===== config.mk =====
export PLATFORM = asap7
export DESIGN_NAME = multicycle_ctrl_fsm_flat
export DESIGN_NICKNAME = d
export VERILOG_FILES = /design/src/rtl/multicycle_ctrl_fsm_pkg.sv /design/src/rtl/multicycle_ctrl_fsm_if.sv /design/src/rtl/multicycle_ctrl_fsm_instr_class_decode.sv /design/src/rtl/multicycle_ctrl_fsm.sv /design/src/flat_wrapper.sv
export SDC_FILE = /design/constraint.sdc
export NUM_CORES = 1
export LEC_CHECK = 0
export ABC_AREA = 1
export BUFFER_PORTS_ARGS = -buffer_cell BUFx2_ASAP7_75t_R
export CAP_MARGIN = 10
export CORE_MARGIN = 2.5
export CORE_UTILIZATION = 55
export CORNER = TC
export CTS_CLUSTER_SIZE = 24
export DETAILED_ROUTE_END_ITERATION = 10
export GPL_TIMING_DRIVEN = 0
export PLACE_DENSITY = 0.85
export SLEW_MARGIN = 30
export SYNTH_ARGS = -nofsm -noshare
export SYNTH_HDL_FRONTEND = slang
export SYNTH_SLANG_ARGS = --single-unit

===== constraint.sdc =====
# times in ps, capacitances in fF
create_clock -name clk -period 560 [get_ports clk]
set_input_delay 0 -clock clk [delete_from_list [all_inputs] [get_ports clk]]
set_output_delay 0 -clock clk [all_outputs]
set_load 3 [all_outputs]

===== src/rtl/multicycle_ctrl_fsm_pkg.sv =====
// Shared encodings for the multi-cycle control FSM: opcodes, state codes and
// datapath mux select values (ordering matches the datapath mux inputs).
package multicycle_ctrl_fsm_pkg;

  localparam int OPW  = 6;
  localparam int SELW = 2;
  localparam int ALUW = 2;

  localparam logic [OPW-1:0] OP_RTYPE = 6'h00;
  localparam logic [OPW-1:0] OP_J     = 6'h02;
  localparam logic [OPW-1:0] OP_JAL   = 6'h03;
  localparam logic [OPW-1:0] OP_BEQ   = 6'h04;
  localparam logic [OPW-1:0] OP_ADDI  = 6'h08;
  localparam logic [OPW-1:0] OP_LW    = 6'h23;
  localparam logic [OPW-1:0] OP_SW    = 6'h2B;
  localparam logic [OPW-1:0] OP_HALT  = 6'h3F;
  localparam logic [OPW-1:0] FN_JR    = 6'h08;

  localparam logic [SELW-1:0] REGDST_RT = 2'd0;
  localparam logic [SELW-1:0] REGDST_RD = 2'd1;
  localparam logic [SELW-1:0] REGDST_RA = 2'd2;

  localparam logic [SELW-1:0] WB_ALU = 2'd0;
  localparam logic [SELW-1:0] WB_MEM = 2'd1;
  localparam logic [SELW-1:0] WB_PC4 = 2'd2;

  localparam logic [SELW-1:0] PCSEL_PC4 = 2'd0;
  localparam logic [SELW-1:0] PCSEL_BR  = 2'd1;
  localparam logic [SELW-1:0] PCSEL_JMP = 2'd2;
  localparam logic [SELW-1:0] PCSEL_RS  = 2'd3;

  localparam logic [ALUW-1:0] ALUOP_ADD   = 2'd0;
  localparam logic [ALUW-1:0] ALUOP_SUB   = 2'd1;
  localparam logic [ALUW-1:0] ALUOP_FUNCT = 2'd2;

  typedef enum logic [2:0] {
    S_IDLE, S_FETCH, S_DECODE, S_EXEC, S_MEM, S_WB, S_HALT
  } state_t;

  typedef struct packed {
    logic rtype;
    logic jr;
    logic addi;
    logic lw;
    logic sw;
    logic beq;
    logic j;
    logic jal;
    logic halt;
  } instr_class_t;

endpackage


===== src/rtl/multicycle_ctrl_fsm_if.sv =====
// Control bundle between the FSM (slave side) and the IR/ALU/memory datapath (master side).
interface multicycle_ctrl_fsm_if;
  import multicycle_ctrl_fsm_pkg::*;

  logic            run;
  logic [OPW-1:0]  opcode;
  logic [OPW-1:0]  funct;
  logic            alu_zero;
  logic            mem_ready;
  logic            mem_re;
  logic            mem_we;
  logic            ir_we;
  logic            pc_we;
  logic [SELW-1:0] pc_sel;
  logic            reg_we;
  logic [SELW-1:0] reg_dst_sel;
  logic [SELW-1:0] wb_sel;
  logic            alu_src_sel;
  logic [ALUW-1:0] alu_op;
  logic            halted;
  logic            illegal;

  modport slave (
    input  run, opcode, funct, alu_zero, mem_ready,
    output mem_re, mem_we, ir_we, pc_we, pc_sel, reg_we, reg_dst_sel,
           wb_sel, alu_src_sel, alu_op, halted, illegal
  );

  modport master (
    output run, opcode, funct, alu_zero, mem_ready,
    input  mem_re, mem_we, ir_we, pc_we, pc_sel, reg_we, reg_dst_sel,
           wb_sel, alu_src_sel, alu_op, halted, illegal
  );
endinterface


===== src/rtl/multicycle_ctrl_fsm_instr_class_decode.sv =====
// Combinational opcode/funct classifier: one-hot instruction class plus illegal flag.
module instr_class_decode
  import multicycle_ctrl_fsm_pkg::*;
(
  input  logic [OPW-1:0] opcode,
  input  logic [OPW-1:0] funct,
  output instr_class_t   cls,
  output logic           illegal
);

  always_comb begin
    cls     = '0;
    illegal = 1'b0;
    case (opcode)
      // Every funct under opcode 0 is accepted as an ALU op except jr.
      OP_RTYPE: begin
        if (funct == FN_JR) cls.jr = 1'b1;
        else                cls.rtype = 1'b1;
      end
      OP_ADDI: cls.addi = 1'b1;
      OP_LW:   cls.lw   = 1'b1;
      OP_SW:   cls.sw   = 1'b1;
      OP_BEQ:  cls.beq  = 1'b1;
      OP_J:    cls.j    = 1'b1;
      OP_JAL:  cls.jal  = 1'b1;
      OP_HALT: cls.halt = 1'b1;
      default: illegal  = 1'b1;
    endcase
  end

endmodule


===== src/rtl/multicycle_ctrl_fsm.sv =====
// Multi-cycle FETCH/DECODE/EXEC/MEM/WB sequencer driving all datapath selects and strobes.
module multicycle_ctrl_fsm
  import multicycle_ctrl_fsm_pkg::*;
(
  input  logic                 clk,
  input  logic                 rst,
  multicycle_ctrl_fsm_if.slave bus
);

  state_t          state_reg, state_next;
  logic            illegal_reg, illegal_next;
  instr_class_t    cls;
  logic            cls_illegal;

  logic            mem_re, mem_we, ir_we, pc_we, reg_we, alu_src_sel, halted;
  logic [SELW-1:0] pc_sel, reg_dst_sel, wb_sel;
  logic [ALUW-1:0] alu_op;

  instr_class_decode u_decode (
    .opcode  (bus.opcode),
    .funct   (bus.funct),
    .cls     (cls),
    .illegal (cls_illegal)
  );

  always_ff @(posedge clk) begin
    if (rst) begin
      state_reg   <= S_IDLE;
      illegal_reg <= 1'b0;
    end else begin
      state_reg   <= state_next;
      illegal_reg <= illegal_next;
    end
  end

  always_comb begin
    state_next   = state_reg;
    illegal_next = illegal_reg;
    mem_re       = 1'b0;
    mem_we       = 1'b0;
    ir_we        = 1'b0;
    pc_we        = 1'b0;
    pc_sel       = PCSEL_PC4;
    reg_we       = 1'b0;
    reg_dst_sel  = REGDST_RT;
    wb_sel       = WB_ALU;
    alu_src_sel  = 1'b0;
    alu_op       = ALUOP_ADD;
    halted       = 1'b0;

    case (state_reg)
      S_IDLE: if (bus.run) state_next = S_FETCH;
      S_FETCH: begin
        mem_re = 1'b1;
        if (bus.mem_ready) begin
          ir_we      = 1'b1;
          pc_we      = 1'b1;
          pc_sel     = PCSEL_PC4;
          state_next = S_DECODE;
        end
      end
      S_DECODE: begin
        if (cls_illegal) begin
          illegal_next = 1'b1;
          state_next   = S_HALT;
        end else if (cls.halt) begin
          state_next = S_HALT;
        end else begin
          state_next = S_EXEC;
        end
      end
      S_EXEC: begin
        state_next = S_FETCH;
        if (cls.rtype) begin
          alu_op     = ALUOP_FUNCT;
          state_next = S_WB;
        end else if (cls.jr) begin
          pc_we  = 1'b1;
          pc_sel = PCSEL_RS;
        end else if (cls.addi) begin
          alu_src_sel = 1'b1;
          state_next  = S_WB;
        end else if (cls.lw || cls.sw) begin
          alu_src_sel = 1'b1;
          state_next  = S_MEM;
        end else if (cls.beq) begin
          alu_op = ALUOP_SUB;
          pc_sel = PCSEL_BR;
          pc_we  = bus.alu_zero;
        end else if (cls.j) begin
          pc_we  = 1'b1;
          pc_sel = PCSEL_JMP;
        end else if (cls.jal) begin
          // PC already holds PC+4 from FETCH, so the link write happens alongside the jump.
          pc_we       = 1'b1;
          pc_sel      = PCSEL_JMP;
          reg_we      = 1'b1;
          reg_dst_sel = REGDST_RA;
          wb_sel      = WB_PC4;
        end
      end
      S_MEM: begin
        alu_src_sel = 1'b1;
        mem_re      = cls.lw;
        mem_we      = cls.sw;
        if (bus.mem_ready) state_next = cls.lw ? S_WB : S_FETCH;
      end
      S_WB: begin
        reg_we     = 1'b1;
        state_next = S_FETCH;
        if (cls.lw) begin
          reg_dst_sel = REGDST_RT;
          wb_sel      = WB_MEM;
        end else if (cls.rtype) begin
          reg_dst_sel = REGDST_RD;
          wb_sel      = WB_ALU;
        end else begin
          reg_dst_sel = REGDST_RT;
          wb_sel      = WB_ALU;
        end
      end
      S_HALT: halted = 1'b1;
      default: state_next = S_IDLE;
    endcase

    // Nothing may strobe while reset is held, whatever state we were in.
    if (rst) begin
      mem_re      = 1'b0;
      mem_we      = 1'b0;
      ir_we       = 1'b0;
      pc_we       = 1'b0;
      pc_sel      = PCSEL_PC4;
      reg_we      = 1'b0;
      reg_dst_sel = REGDST_RT;
      wb_sel      = WB_ALU;
      alu_src_sel = 1'b0;
      alu_op      = ALUOP_ADD;
      halted      = 1'b0;
    end
  end

  assign bus.mem_re      = mem_re;
  assign bus.mem_we      = mem_we;
  assign bus.ir_we       = ir_we;
  assign bus.pc_we       = pc_we;
  assign bus.pc_sel      = pc_sel;
  assign bus.reg_we      = reg_we;
  assign bus.reg_dst_sel = reg_dst_sel;
  assign bus.wb_sel      = wb_sel;
  assign bus.alu_src_sel = alu_src_sel;
  assign bus.alu_op      = alu_op;
  assign bus.halted      = halted;
  assign bus.illegal     = illegal_reg & ~rst;

endmodule

===== src/flat_wrapper.sv =====
// flat-port wrapper written by rule: the top's interface ports become plain ports
module multicycle_ctrl_fsm_flat import multicycle_ctrl_fsm_pkg::*;
  (clk, rst, bus_run, bus_opcode, bus_funct, bus_alu_zero, bus_mem_ready, bus_mem_re, bus_mem_we, bus_ir_we, bus_pc_we, bus_pc_sel, bus_reg_we, bus_reg_dst_sel, bus_wb_sel, bus_alu_src_sel, bus_alu_op, bus_halted, bus_illegal);
  multicycle_ctrl_fsm_if bus_i ();
  input  logic clk;
  input  logic rst;
  input wire logic [$bits(bus_i.run)-1:0] bus_run;
  input wire logic [$bits(bus_i.opcode)-1:0] bus_opcode;
  input wire logic [$bits(bus_i.funct)-1:0] bus_funct;
  input wire logic [$bits(bus_i.alu_zero)-1:0] bus_alu_zero;
  input wire logic [$bits(bus_i.mem_ready)-1:0] bus_mem_ready;
  output wire logic [$bits(bus_i.mem_re)-1:0] bus_mem_re;
  output wire logic [$bits(bus_i.mem_we)-1:0] bus_mem_we;
  output wire logic [$bits(bus_i.ir_we)-1:0] bus_ir_we;
  output wire logic [$bits(bus_i.pc_we)-1:0] bus_pc_we;
  output wire logic [$bits(bus_i.pc_sel)-1:0] bus_pc_sel;
  output wire logic [$bits(bus_i.reg_we)-1:0] bus_reg_we;
  output wire logic [$bits(bus_i.reg_dst_sel)-1:0] bus_reg_dst_sel;
  output wire logic [$bits(bus_i.wb_sel)-1:0] bus_wb_sel;
  output wire logic [$bits(bus_i.alu_src_sel)-1:0] bus_alu_src_sel;
  output wire logic [$bits(bus_i.alu_op)-1:0] bus_alu_op;
  output wire logic [$bits(bus_i.halted)-1:0] bus_halted;
  output wire logic [$bits(bus_i.illegal)-1:0] bus_illegal;
  assign bus_i.run = bus_run;
  assign bus_i.opcode = bus_opcode;
  assign bus_i.funct = bus_funct;
  assign bus_i.alu_zero = bus_alu_zero;
  assign bus_i.mem_ready = bus_mem_ready;
  assign bus_mem_re = bus_i.mem_re;
  assign bus_mem_we = bus_i.mem_we;
  assign bus_ir_we = bus_i.ir_we;
  assign bus_pc_we = bus_i.pc_we;
  assign bus_pc_sel = bus_i.pc_sel;
  assign bus_reg_we = bus_i.reg_we;
  assign bus_reg_dst_sel = bus_i.reg_dst_sel;
  assign bus_wb_sel = bus_i.wb_sel;
  assign bus_alu_src_sel = bus_i.alu_src_sel;
  assign bus_alu_op = bus_i.alu_op;
  assign bus_halted = bus_i.halted;
  assign bus_illegal = bus_i.illegal;
  multicycle_ctrl_fsm u_core (.clk(clk), .rst(rst), .bus(bus_i));
endmodule

After elaboration in Yosys (flattened, before gate mapping) --
Index checks and enable logic that the tools add are counted.
Cells by class: mux-type cells 82, reduce and logical (&&, ||, !) cells 6, equality and inequality tests 17, bitwise operators 4
Operator list (number):
- $mux 2 | 25
- $mux 1 | 40
- $mux 3 | 10
- $pmux 3 s7 | 1
- $eq 6x6->1 const B | 3
- $eq 6x2->1 const B | 2
- $eq 6x4->1 const B | 2
- $eq 3x3->1 const B | 3
- $pmux 1 s2 | 4
- $pmux 2 s2 | 2
- $reduce_or 8->1 | 1
- $eq 3x2->1 const B | 2
- $eq 6x3->1 const B | 1
- $logic_not 6->1 | 1
- $ne 2x2->1 const B | 3
- $reduce_and 4->1 | 1
- $eq 3x1->1 const B | 1
- $logic_not 3->1 | 1
- $not 1->1 | 3
- $reduce_and 2->1 | 1
- $and 1x1->1 | 1
- $logic_or 1x1->1 | 1
Word-level totals: word-level logic and storage cells 111, bits of input ports 17, output and inout bits 16, flip-flop bits (word level) 4

Longest topological paths before layout --
Gate-level depths: netlist of the first run.
depth in word-level cells 11, depth in mapped cells 9, mapped depth without buffers 8

Hierarchy --
Synthesis of the first run repeated with hierarchy kept, for this count alone.
Unflattened totals: cell total of the unflattened synthesis 116, area, all modules 12.655 µm²
By module, submodules not included:
- multicycle_ctrl_fsm | cells an instance 83, instances 1, sequential area each 1.166 µm², area an instance 9.244 µm²
- instr_class_decode | cells an instance 33, instances 1, sequential area each 0.000 µm², area an instance 3.412 µm²

Worst setup path after synthesis of the first run --
No wires, ideal clock.
path kind register -> register, start point register u_core.state_reg[2], end point register u_core.state_reg[2], period minus slack after synthesis 222.3 ps, data arrival time 201.5 ps, stages on the path, launching flop included 8, setup time 20.8 ps, path buffers 0, setup slack 337.7 ps, data required time 539.2 ps, path through DFFHQNx1 > INVx2 > OR3x1 > AOI21x1 > NOR2x2 > NAND2x1 > NOR2x1 > AOI21x1
Between the ends: longest elaborated chain between the ends 3, elaborated cells between the ends (all ways) 13, those cells by class 9 x eq/ne; 1 x mux; 1 x bitwise; 2 x reduce/logical
RTL lines:
- start, declared | line multicycle_ctrl_fsm.sv:10 | state_t state_reg, state_next;
- start signal, assigned | line multicycle_ctrl_fsm.sv:31 | state_reg <= state_next;
- $eq 3x3->1 (tied with other cells) | line multicycle_ctrl_fsm.sv:51 | case (state_reg)
- $ne 2x2->1 (no line) / $not 1->1 (equally long branches)
- $reduce_and 4->1 (no line)
Several ways; a longest one is shown, not always the timed one. A chain may end at the register's enable or synchronous reset.

Worst setup path in the final report of the first run --
start point register u_core.state_reg[0], end point output bus_pc_sel[0]
Between the ends: longest elaborated chain between the ends 3
RTL lines:
- $eq 3x2->1 | line multicycle_ctrl_fsm.sv:51
- $mux 2
- $mux 2 | line multicycle_ctrl_fsm.sv:127 | if (rst) begin
- end, declared | line flat_wrapper.sv:16 | output wire logic [$bits(bus_i.pc_sel)-1:0] bus_pc_sel;
Every way passes these cells.

==> results_dict.tcl, run 1 <==
set metrics [dict create \
    status "finished, final reports clean" \
    h-tree-depth 1 \
    swShare 0.496 \
    post_drt_via_cell_ratio 5.61 \
    synth_cell_types 22 \
    grt_pass1_wl_microns 463 \
    slowest_stage "DFFHQNx1" \
    crit_buf_inv 2 \
    crit_chain "INVx2, AND3x1, AND2x4, AND2x4, AND4x2, BUFx2" \
    multi_input_area_sq_um 9.99 \
    slowest_delay_ps 62 \
    synth_fp_nets 129 \
    clk_root_buffer_cell "BUFx2" \
    ir_drop_uv 2330 \
    numPortBuffers 30 \
    synth_comb_area_leader "simple AND/OR/NAND/NOR gates" \
    cp.arrival_ps 271 \
    rows 16 \
    fin_setup_tns_ps 0 \
    synth-simple-area-share 0.661 \
    core-area_sq_um 20.1 \
    period_share 0.483 \
    worstPathRequired_ps 560 \
    tightest_slew_ps 57.0 \
    cts.sinks 4 \
    power.share.clock 0.115 \
    io_pins 33 \
    finClkSkew_ps 1.88 \
    synth_compound_area_frac 0.153 \
    hpwl_microns 260 \
    worst_r2r_path_depth 7 \
    max_freq_mhz 3700 \
    antenna_cells 0 \
    rsz0062_at_grt "no" \
    start_kind "register" \
    wl_per_cell_microns 1.60 \
    area_growth_pct 28.4 \
    initial_core_util 0.611 \
    cts_tree "done" \
    ys_seq_area_frac 0.0951 \
    dieArea_sq_um 94.5 \
    fill_cells 114 \
    power.internal_uw 39.9 \
    netSwitchingPower_uw 39.3 \
    ctsResizeCount 0 \
    drive_gt1_frac 0.415 \
    holdPathStages 5 \
    pwr-share-comb 0.654 \
    leakage_uw 0.0138 \
    maxCapViolCount 0 \
    drv_slew 0 \
    worstPathMaxFanout 5 \
    routed_wl_microns 287 \
    crit_path_end_kind "output port" \
    synthAdderAreaFrac 0 \
    cpLargestDelayFamily "simple AND/OR/NAND/NOR gates" \
    ys_seq_elements 4 \
    drc 0 \
    synth_xor_area_frac 0 \
    min_path_type "input pin to register" \
    power_frac_seq 0.231 \
    cts.clk_slew.worst_paths_ps 11 \
    p_per_area_nw_per_um2 5030 \
    ant_nets 0 \
    finalCriticalPeriod_ps 270 \
    drt-initial-drc-count 13 \
    grt_usage 0.0377 \
    layout_common_cells "37 x BUFx2, 15 x NOR2x1, 14 x INVx1, 14 x NAND2x1, 9 x NAND3x1" \
    clkLatencyLatePin_ps 36 \
    final_common_cell "BUFx2" \
    yosys_warnings 1 \
    utilization 0.785 \
    syn-cell-area_sq_um 12.3 \
    largest_register_ffs 3 \
    gp_congestion 0.476 \
    grt_max_degree 10 \
    cts_buffer_depth 2 \
    die_w_microns 9.72 \
    slew-limit-headroom 0.822 \
    grt_pass1_vias 990 \
    nets 166 \
    synthCells 112 \
    setup_viol 0 \
    cts_buffers 3 \
    ff_latch_area_sq_um 1.17 \
    synth.avg_cell_area_sq_um 0.109 \
    die_h_microns 9.72 \
    hold_violations 0 \
    cp.depth 6 \
    crit_path_frequent_cell "AND2x4" \
    vias 1005 \
    critPathKind "register to output port" \
    gr-total-overflow 0 \
    drt_pre_antenna_iters 2 \
]
-- metrics by stage --
stage	instance area (sq um)	worst slack (ps)	std cells	hold slack, ps	total power (uW)
final	15.7	290	179	13.8	79.2
after global routing	15.7	281	179	13.0	82.6
after global placement	15.4	327	174	24.0	69.7
after CTS	15.7	289	179	11.9	79.6
after floorplan	12.3	338	112	20.8	61.4
after detailed placement	15.4	327	174	24.4	70.0
-- worst register-to-register path, stage delays in order (launching register included) --
cell and delay [ps]:
DFFHQNx1 65, INVx2 23, OR3x1 42, AOI21x1 22, NOR2x2 21, NAND2x1 17, NOR2x1 14, AOI21x1 13
-- worst paths after layout --
| kind | start | end | slack [ps] |
|---|---|---|---|
| min reg2reg | u_core.illegal_reg | u_core.illegal_reg | 71 |
| max | u_core.state_reg[0] | bus_pc_sel[0] | 290 |
| min | bus_mem_ready | u_core.state_reg[1] | 14 |
| max reg2reg | u_core.state_reg[2] | u_core.state_reg[2] | 330 |
-- cell type report --
class / instances / share of cell area
Clock buffer: 3 / 0.0139
Multi-Input combinational cell: 87 / 0.634
Tap cell: 32 / 0.0593
Inverter: 18 / 0.0537
Sequential cell: 4 / 0.0741
Buffer: 3 / 0.0167
Timing Repair Buffer: 32 / 0.148
-- Yosys cell counts (all sizes together) --
cell | number | area, sq um
NOR3 | 4 | 0.642
AO21 | 3 | 0.262
AND4 | 2 | 0.219
AND2 | 5 | 0.554
OAI21 | 7 | 0.816
OA21 | 1 | 0.102
BUF | 3 | 0.262
NAND2 | 16 | 1.52
NAND3 | 9 | 1.44
AND3 | 10 | 1.22
NOR2 | 22 | 2.33
INV | 18 | 0.846
AOI21 | 6 | 0.700
OR3 | 2 | 0.175
DFFHQN | 4 | 1.17
-- power by group through the flow --
| stage | Combinational, uW | Sequential, uW | Clock, uW |
|---|---|---|---|
| after detailed placement | 51.6 | 18.4 | 0 |
| after global placement | 51.3 | 18.4 | 0 |
| after CTS | 52.0 | 18.2 | 9.39 |
| final | 51.8 | 18.3 | 9.14 |
| after global routing | 54.0 | 18.5 | 10.1 |
| after floorplan | 43.3 | 18.1 | 0 |
-- metal layers --
layer | up-vias | global-route usage | wire [microns]
M7 | - | 0 | 0
M6 | 0 | 0 | 0
M5 | 0 | 0.0248 | 25
M4 | 25 | 0.0217 | 34
M3 | 58 | 0.0774 | 140
M2 | 491 | 0.0605 | 86
M1 | 431 | - | -
-- cell families (layout without fill, tap and decap cells) --
group | after synthesis | after routing
compound gates | 17 | 17
buf+inv | 21 | 56
flops | 4 | 4
simple gates | 70 | 70
-- repair_timing --
action                                  CTS  global route
endpoints found under the setup margin    0             0
setup buffers                             0             0
hold endpoints to repair                  1             0
hold buffers                              2             0
Note: power is estimated with default switching activity, not from simulation.
==> run 2, diff against run 1 <==
ABC_AREA = 0   (was 1)
CORE_UTILIZATION = 48   (was 55)
PLACE_DENSITY = 0.79   (was 0.85)
clock period = 280 ps   (was 560 ps; I/O delays follow)
==> run 2 against run 1 <==
Clock-buffer cell count unchanged. Total power up 94%. Critical path depth up 1. First-iteration DRC count down 31%. Via count down 8.0%. Cell area down 16%. Sequential power up 63%. Critical path type unchanged. Critical endpoint is now bus_reg_we.
==> results_dict.tcl, run 2 <==
set metrics [dict create \
    status "finished, final reports clean" \
    rsz0062_at_grt "no" \
    synth_xor_area_frac 0 \
    grt_busiest_layer "M3" \
    initial_core_util 0.516 \
    grt_max_degree 11 \
    cts.clk_slew.worst_paths_ps 10 \
    syn-cell-area_sq_um 9.99 \
    io_pins 33 \
    dieArea_sq_um 91.4 \
    max_freq_mhz 3670 \
    worst_r2r_path_depth 6 \
    area_growth_pct 31.8 \
    slowest_delay_ps 52 \
    core-area_sq_um 19.4 \
    ys_top_cells_by_area "DFFHQNx1 12%, AND3x1 7.9%, NOR2x1 7.0%, AND4x2 5.8%, OAI21x1 5.8%" \
    antenna_cells 0 \
    die_h_microns 9.56 \
    synth-simple-area-share 0.483 \
    cts_buffer_depth 2 \
    ant_nets 0 \
    worstPathMaxFanout 8 \
    synth.avg_cell_area_sq_um 0.106 \
    rows 16 \
    slowest_stage "DFFHQNx1" \
    crit_buf_inv 3 \
    synthCells 94 \
    cts.sinks 4 \
    leakage_uw 0.0133 \
    holdPathStages 3 \
    crit_chain "BUFx12, INVx8, AND4x2, AND3x1, AND3x4, OR2x2, BUFx2" \
    synth_top_area_cell "DFFHQNx1" \
    drt-initial-drc-count 9 \
    cp.depth 7 \
    drv_slew 0 \
    cp.arrival_ps 272 \
    async_flop_share 0 \
    clk_root_buffer_cell "BUFx2" \
    cpLargestDelayFamily "simple AND/OR/NAND/NOR gates" \
    cts_buffers 3 \
    yosysMostFrequentCell "INVx1" \
    drt_pre_antenna_iters 2 \
    start_kind "register" \
    worstPathRequired_ps 280 \
    cts_tree "done" \
    layout_common_cells "33 x BUFx2, 10 x INVx1, 9 x AND3x1" \
    use_m4 0.0132 \
    synth_commonest_cells "10 x INVx1, 9 x AND3x1, 8 x NOR2x1" \
    critPathKind "register to output port" \
    yosys_warnings 1 \
    gr-usage-m2 0.0612 \
    hpwl_microns 228 \
    r2r-start "u_core.state_reg[1]" \
    crit_path_end_kind "output port" \
    m3_usage 0.0737 \
    synthFlopType "DFFHQNx1" \
    wl_per_cell_microns 1.66 \
    numPortBuffers 26 \
    p_per_area_nw_per_um2 11700 \
    clkLatencyLatePin_ps 34 \
    final_common_cell "BUFx2" \
    vias 925 \
    ir_drop_uv 4540 \
    min_path_type "input pin to register" \
    grt_usage 0.0353 \
    largest_register_ffs 3 \
    layoutNonFillerInstCount 157 \
    synth_comb_area_leader "simple AND/OR/NAND/NOR gates" \
    grt_pass1_wl_microns 418 \
    post_drt_via_cell_ratio 5.89 \
    setup_viol 0 \
    nets 144 \
    synth_compound_area_frac 0.207 \
    gp_congestion 0.496 \
    yosysTopAreaCellShare 0.117 \
    ys_seq_elements 4 \
    h-tree-depth 1 \
    critPathLaunch "u_core.state_reg[1]" \
    period_share 0.972 \
    hp-start "bus_mem_ready" \
    synth_cell_types 31 \
    tightest_slew_ps 39.6 \
    hold_violations 0 \
    routed_wl_microns 260 \
    ys_seq_area_frac 0.117 \
    gr-total-overflow 0 \
    drc 0 \
    slew-limit-headroom 0.876 \
    synthAdderAreaFrac 0 \
    die_w_microns 9.56 \
    maxCapViolCount 0 \
    synth_fp_nets 111 \
    fin_setup_tns_ps 0 \
    finClkSkew_ps 1.32 \
    grt_pass1_vias 917 \
    finalCriticalPeriod_ps 272 \
    place_inst 152 \
    drive_gt1_frac 0.528 \
]
## run 2: cell count changes after synthesis, sizes merged, moves of 2 or more
cell,before,now
NOR2,22,8
NAND2,16,3
NAND3,9,1
BUF,3,10
AND4,2,8
AOI21,6,1
INV,18,13
NOR3,4,0
OR4,0,4
OR2,0,3
AND5,0,2
AO21,3,5
OA21,1,3
OAI21,7,5
## run 2: cells by family (layout without fill, tap and decap cells)
group | after synthesis | in the layout
AND/OR/NAND/NOR | 49 | 49
buffers and inverters | 23 | 54
AO/OA/AOI/OAI | 18 | 18
flip-flops | 4 | 4
## run 2: path summary, 6_finish.rpt
check | to | slack (ps)
worst min register to register | u_core.illegal_reg | 73
worst min-delay path | u_core.state_reg[0] | 5
worst max-delay path | bus_reg_we | 8
worst max register to register | u_core.state_reg[2] | 57
## run 2: through the flow
step	total power, uW	setup WS (ps)	area (sq um)	hold WS [ps]	util
2_1_floorplan	121	61.1	9.99	16.2	-
3_3_place_gp	135	44.5	12.8	31.1	0.662
3_5_place_dp	136	43.7	12.8	31.1	0.662
4_1_cts	153	5.69	13.1	3.88	0.677
5_1_grt	160	0.667	13.2	4.66	0.680
6_report	154	7.84	13.2	4.58	0.680
## run 2: per-layer routing
metal	wire length [microns]	share of wire
M7	0	0
M6	0	0
M5	29	0.11
M4	20	0.077
M3	126	0.48
M2	83	0.32
## run 2: repair_timing
action / in CTS / in global routing
setup endpoints to repair: 0 / 2
resized for setup: 0 / 1
hold buffers: 1 / 0
setup buffers: 0 / 1
endpoints found under the hold margin: 3 / 0
## run 2: power by group
part | leakage [uW] | internal, uW | switching (uW)
Combinational | 0.0122 | 53.3 | 53.4
Sequential | 0.000895 | 27.2 | 2.60
Clock | 0.000205 | 10.8 | 6.76
## run 2: final cells by class
class	count	area, sq um
repair buffers	28	2.06
plain buffers	10	1.12
inverters	13	0.773
flip-flops and latches	4	1.17
fillers	134	6.20
multi-input cells	67	6.90
well taps	32	0.933
clock buffers	3	0.219
## run 2: worst reg2reg max path, stage by stage (launching register included)
cell and delay, ps:
DFFHQNx1 52, BUFx12 31, AND2x2 22, OA211x2 37, AO21x1 27, AO21x1 24, OA31x2 24
